File: config.mk
export PLATFORM = ihp-sg13g2
export DESIGN_NAME = z80_intc
export DESIGN_NICKNAME = d
export VERILOG_FILES = /design/src/rtl/z80_intc.sv
export SDC_FILE = /design/constraint.sdc
export NUM_CORES = 1
export LEC_CHECK = 0
export BUFFER_PORTS_ARGS = -buffer_cell sg13g2_buf_1
export CORE_AREA = 25 25 112 115
export CTS_CLUSTER_SIZE = 8
export DETAILED_ROUTE_END_ITERATION = 10
export DIE_AREA = 0 0 137 140
export PLACE_DENSITY = 0.63
export SETUP_SLACK_MARGIN = 0.2
export SYNTH_ARGS = -nofsm -noshare
export SYNTH_HDL_FRONTEND = slang
export SYNTH_SLANG_ARGS = --single-unit
File: constraint.sdc
create_clock -name clk -period 0.8 [get_ports clk]
set_input_delay 0 -clock clk [delete_from_list [all_inputs] [get_ports clk]]
set_output_delay 0 -clock clk [all_outputs]
set_load 0.005 [all_outputs]
File: src/rtl/z80_intc.sv
// Vectored IM2 interrupt controller for the tv80n: edge-detected requests, mask, vector base, in-service tracking.
// Optional `INTC_NEST_EN turns in-service into a priority stack so higher-priority sources can preempt.
//
// state | meaning
// IDLE  | no acknowledge cycle in progress, register writes accepted
// ACK   | inta high, latched vector driven on dslave, writes ignored
module z80_intc #(
    parameter int          N_SRC     = 4,
    parameter logic [7:0]  VBASE_RST = 8'h00
) (
    input  logic             clk,
    input  logic             rst,
    input  logic             ena,
    input  logic [1:0]       ibus_addr,
    input  logic [7:0]       ibus_dmaster,
    input  logic             ibus_rdn,
    input  logic             ibus_wrn,
    input  logic             ibus_inta,
    output logic [7:0]       obus_dslave,
    output logic             obus_mwait,
    input  logic [N_SRC-1:0] irq,
    output logic             int_n
);

    typedef enum logic {IDLE, ACK} state_t;

    state_t           state, state_nxt;
    logic [N_SRC-1:0] sync1, sync2, sync3, irq_rise;
    logic [N_SRC-1:0] pending, mask, pm, w1c_clr, ack_clr;
    logic [3:0]       vbase;
    logic [2:0]       idx_comb;
    logic [7:0]       vector;
    logic             wrn_prev, wr_stb, ack_start, req;
`ifdef INTC_NEST_EN
    logic [N_SRC-1:0] insvc, ins_lsb, prio_ok;
`else
    logic             insvc;
`endif

    assign obus_mwait = 1'b1;
    assign irq_rise   = sync2 & ~sync3;
    assign pm         = pending & mask;
    assign wr_stb     = ena & ~ibus_wrn & wrn_prev & (state == IDLE);
    assign w1c_clr    = (wr_stb && ibus_addr == 2'd0) ? ibus_dmaster[N_SRC-1:0] : '0;

`ifdef INTC_NEST_EN
    // Only sources strictly below the lowest in-service index may request; empty stack enables all.
    assign ins_lsb = insvc & (~insvc + N_SRC'(1));
    assign prio_ok = ins_lsb - N_SRC'(1);
    assign req     = |(pm & prio_ok);
`else
    assign req     = (|pm) & ~insvc;
`endif

    always_comb begin
        idx_comb = 3'd7;
        for (int i = N_SRC - 1; i >= 0; i--) begin
            if (pm[i]) idx_comb = 3'(i);
        end
    end

    always_comb begin
        ack_clr = '0;
        for (int i = 0; i < N_SRC; i++) begin
            if (ack_start && idx_comb == 3'(i)) ack_clr[i] = 1'b1;
        end
    end

    always_comb begin
        state_nxt = state;
        ack_start = 1'b0;
        case (state)
            IDLE: if (ibus_inta) begin
                state_nxt = ACK;
                ack_start = 1'b1;
            end
            ACK:  if (!ibus_inta) state_nxt = IDLE;
            default: state_nxt = IDLE;
        endcase
    end

    always_ff @(posedge clk or posedge rst) begin
        if (rst) begin
            state    <= IDLE;
            sync1    <= '0;
            sync2    <= '0;
            sync3    <= '0;
            pending  <= '0;
            mask     <= '0;
            vbase    <= VBASE_RST[7:4];
            vector   <= 8'h00;
            wrn_prev <= 1'b1;
            int_n    <= 1'b1;
            insvc    <= '0;
        end else begin
            state    <= state_nxt;
            sync1    <= irq;
            sync2    <= sync1;
            sync3    <= sync2;
            wrn_prev <= ibus_wrn;
            int_n    <= ~req;
            // A new edge wins over any clear in the same cycle.
            pending  <= (pending & ~w1c_clr & ~ack_clr) | irq_rise;
            if (wr_stb && ibus_addr == 2'd1) mask  <= ibus_dmaster[N_SRC-1:0];
            if (wr_stb && ibus_addr == 2'd2) vbase <= ibus_dmaster[7:4];
            if (ack_start) vector <= {vbase, idx_comb, 1'b0};
`ifdef INTC_NEST_EN
            if (wr_stb && ibus_addr == 2'd3)
                insvc <= (insvc & ~ins_lsb) | ack_clr;
            else
                insvc <= insvc | ack_clr;
`else
            if (|ack_clr)
                insvc <= 1'b1;
            else if (wr_stb && ibus_addr == 2'd3)
                insvc <= 1'b0;
`endif
        end
    end

    always_comb begin
        obus_dslave = 8'hFF;
        if (state == ACK && ibus_inta) begin
            obus_dslave = vector;
        end else if (ena && !ibus_rdn) begin
            case (ibus_addr)
                2'd0:    obus_dslave = 8'(pending);
                2'd1:    obus_dslave = 8'(mask);
                2'd2:    obus_dslave = {vbase, 4'h0};
                default: obus_dslave = 8'(insvc);
            endcase
        end
    end

endmodule

==> metrics <==
failing checks hold timing, setup timing; Post-CTS Hold Buffers 13; max-slew violation count 0; CTS tree built; standard-cell rows 23; Switching Share 0.184; grt ovf 0; fin util 0.502; initial antenna violation count 0; Logic pwr share 0.145; Via Count 1276; CP max FO 3; max cap viols 0; First-pass DRT Iterations 4; Max transition margin 0.927; min-delay src ibus_inta; Synth cell types 21; RSZ-0062 raised after global routing yes; Ports 30; Setup WS pre-CTS -0.0716 ns; r2r setup slk -0.10 ns; routed wire length around 5500 um; crit path kind reg -> reg; Reg2Reg Launch Point state$_DFF_PP0_; Post-Synthesis Cells between 100 and 150; maximum number of pins on one net before global-route repair 9; Setup Viol. Count Final 28; vias in the first global route 1357; power share of the clock group 0.203; sequential power share 0.652; worst hold path type in -> reg; depth of the most critical reg-to-reg path 6; average size of a mapped cell approximately 20 um2; Clock Path Buffers 2; Syn Nets approximately 150; CP startpoint kind flip-flop; # fillers about 400; Pwr per Cell Area approximately 1100 mW/mm2; Area after DPL 0.00310 mm2; gpl congestion 0.481; sequential fraction of the synthesis area 0.632; total track usage 0.0401; Worst Slack Setup Final -0.102 ns; reg2reg end pending[1]$_DFF_PP0_; clock sinks 35; drt wl/cell 25.0 um; Critical-path top delay cell dfrbpq_1; Tmin final ~0.9 ns; Core ar. roughly 0.0075 mm2; Die Wd approximately 140 um; Clock Tree Root buf_4; Remaining DRCs 0; WP data arrival between 1 and 1.5 ns; DIE AREA around 0.019 mm2; Synth Register Bits 35; Psw between 0.7 and 0.8 mW; CP Depth 6; final antenna-violating net count 0; cell family with most CP delay simple AND/OR/NAND/NOR gates; Fmax around 1.1 GHz; layout cell share with drive strength beyond 1 0.261; outcome complete, but fails checks; post-route cell area roughly 0.0038 mm2; input/output buffers 28; Synth Cell Area approximately 0.0027 mm2; H-tree levels 3; Clk Latency, worst-skew pair ~0.22 ns; Fin Hold WS -0.101 ns; total CTS buffers 9; initial drt markers 114; cells along the critical path or2_1 > buf_4 > nor4_2 > buf_2 > a221oi_1 > nand2b_1; critical path data required time 0.91 ns; Tapcell Cnt 0; crit path to pending[1]$_DFF_PP0_; Least-Margin Pin Slew about 0.18 ns; Initial Util 0.361; clk slew on worst S/H paths around 0.04 ns; Die Span Y between 100 and 150 um; setup_tns -1.94 ns; max-fanout violation count 0; Via density approximately 5.7; CP max stage delay about 0.18 ns; Critical Path Start state$_DFF_PP0_; first-pass GRT wire length 8490 um; area delta synth->final 39.0%; Internal about 3.5 mW; synth warn 1; LEAKAGE between 200 and 300 nW; Antenna diodes 0; Max VDD drop about 11000 uV; Worst Setup End Kind flip-flop; nets 238; hpwl dp about 3900 um; Period Utilization, post-route 1.13; Hold Fails Final Rpt 1; Power Total 4.25 mW; Worst Path Buf+Inv 2; Layout Skew between 0.004 and 0.005 ns
flip-flops by register name (all words and copies together) (netlist names):
register	flops
vbase	4
vector	7
int_n	1
sync1	4
sync2	4
state	1
pending	4
mask	4
insvc	1
wrn_prev	1
sync3	4
worst min path at each step:
stage,to,slack [ns],cells past startpoint
2_1_floorplan,state$_DFF_PP0_,0.03,0
4_1_cts,state$_DFF_PP0_,-0.11,1
3_5_place_dp,sync1[2]$_DFF_PP0_,0.08,1
3_3_place_gp,sync1[3]$_DFF_PP0_,0.09,1
6_report,state$_DFF_PP0_,-0.10,1
5_1_grt,state$_DFF_PP0_,-0.11,1
logic make-up after synthesis:
family                 count (synthesis)  share of synthesized area
AND/OR/NAND/NOR                       46                      0.148
flip-flops                            35                      0.632
AO/OA/AOI/OAI                         25                     0.0930
multiplexers                          15                      0.100
buffers and inverters                 11                     0.0241
other                                  1                    0.00268
stage by stage:
step           hold slack (ns)  instances
2_1_floorplan           0.0322        133
3_3_place_gp            0.0869        180
3_5_place_dp            0.0840        180
4_1_cts                 -0.105        219
5_1_grt                 -0.110        222
6_report                -0.101        222
repair_timing:
action / in CTS / in global routing
hold endpoints to repair: 15 / 1
pin swaps: 8 / 8
gates resized for setup: 30 / 3
setup buffers: 11 / 3
setup endpoints to repair: 29 / 29
synthesized netlist by cell type:
cell type   n  share of area
or3_1       1         0.0047
nand2_1    12          0.032
nand2b_1   12          0.040
nor4_1      1         0.0040
nand3_1     1         0.0033
buf_1       3         0.0080
a221oi_1    4          0.021
and3_1      1         0.0047
a21o_1      1         0.0047
or2_1       3          0.010
nor2b_1     4          0.013
o21ai_1     8          0.027
mux2_1     15           0.10
dfrbpq_1   35           0.63
nand3b_1    1         0.0047
tiehi       1         0.0027
nor3_2      1         0.0060
nor2_1      8          0.021
inv_1       8          0.016
a21oi_1    12          0.040
and2_1      1         0.0033
layout make-up:
class / instances / area, um2 / area share
multi-input combinational: 86 / 1010 / 0.267
tie: 1 / 7.26 / 0.00192
inverter: 8 / 45.4 / 0.0120
sequential: 35 / 1720 / 0.457
clock buffer: 10 / 138 / 0.0366
timing repair buffer: 77 / 824 / 0.218
clock inverter: 5 / 27.2 / 0.00722
power groups by stage:
stage          registers (mW)  logic [mW]  clock network, mW
2_1_floorplan            2.76       0.282                  0
3_3_place_gp             2.78       0.425                  0
3_5_place_dp             2.79       0.431                  0
4_1_cts                  2.77       0.593              0.881
5_1_grt                  2.79       0.680              0.957
6_report                 2.77       0.617              0.861
routing by layer:
metal / track usage / routed length, um / up-vias
Metal5: 0 / 0 / -
Metal3: 0.0615 / 2250 / 47
Metal4: 0 / 244 / 0
Metal2: 0.104 / 3050 / 577
Metal1: - / - / 652
placed cells by master (no fill, tap or decap), types with 2 or more instances in the layout:
cell type,Yosys,final
a21oi_1,12,3
a21oi_2,0,9
a221oi_1,4,4
buf_1,3,38
buf_2,0,19
buf_4,0,11
buf_8,0,6
dfrbpq_1,35,31
dfrbpq_2,0,4
dlygate4sd3_1,0,13
inv_1,8,12
mux2_1,15,15
nand2_1,12,9
nand2_2,0,3
nand2b_1,12,12
nor2_1,8,7
nor2b_1,4,2
nor2b_2,0,2
o21ai_1,8,8
or2_1,3,3
worst reg2reg max path: stages (launching register included):
cell and delay (ns):
dfrbpq_1 0.18, or2_1 0.13, buf_4 0.09, nor4_2 0.09
buf_2 0.13, a221oi_1 0.08, nand2b_1 0.09
Power figures use the tool's default switching activity.
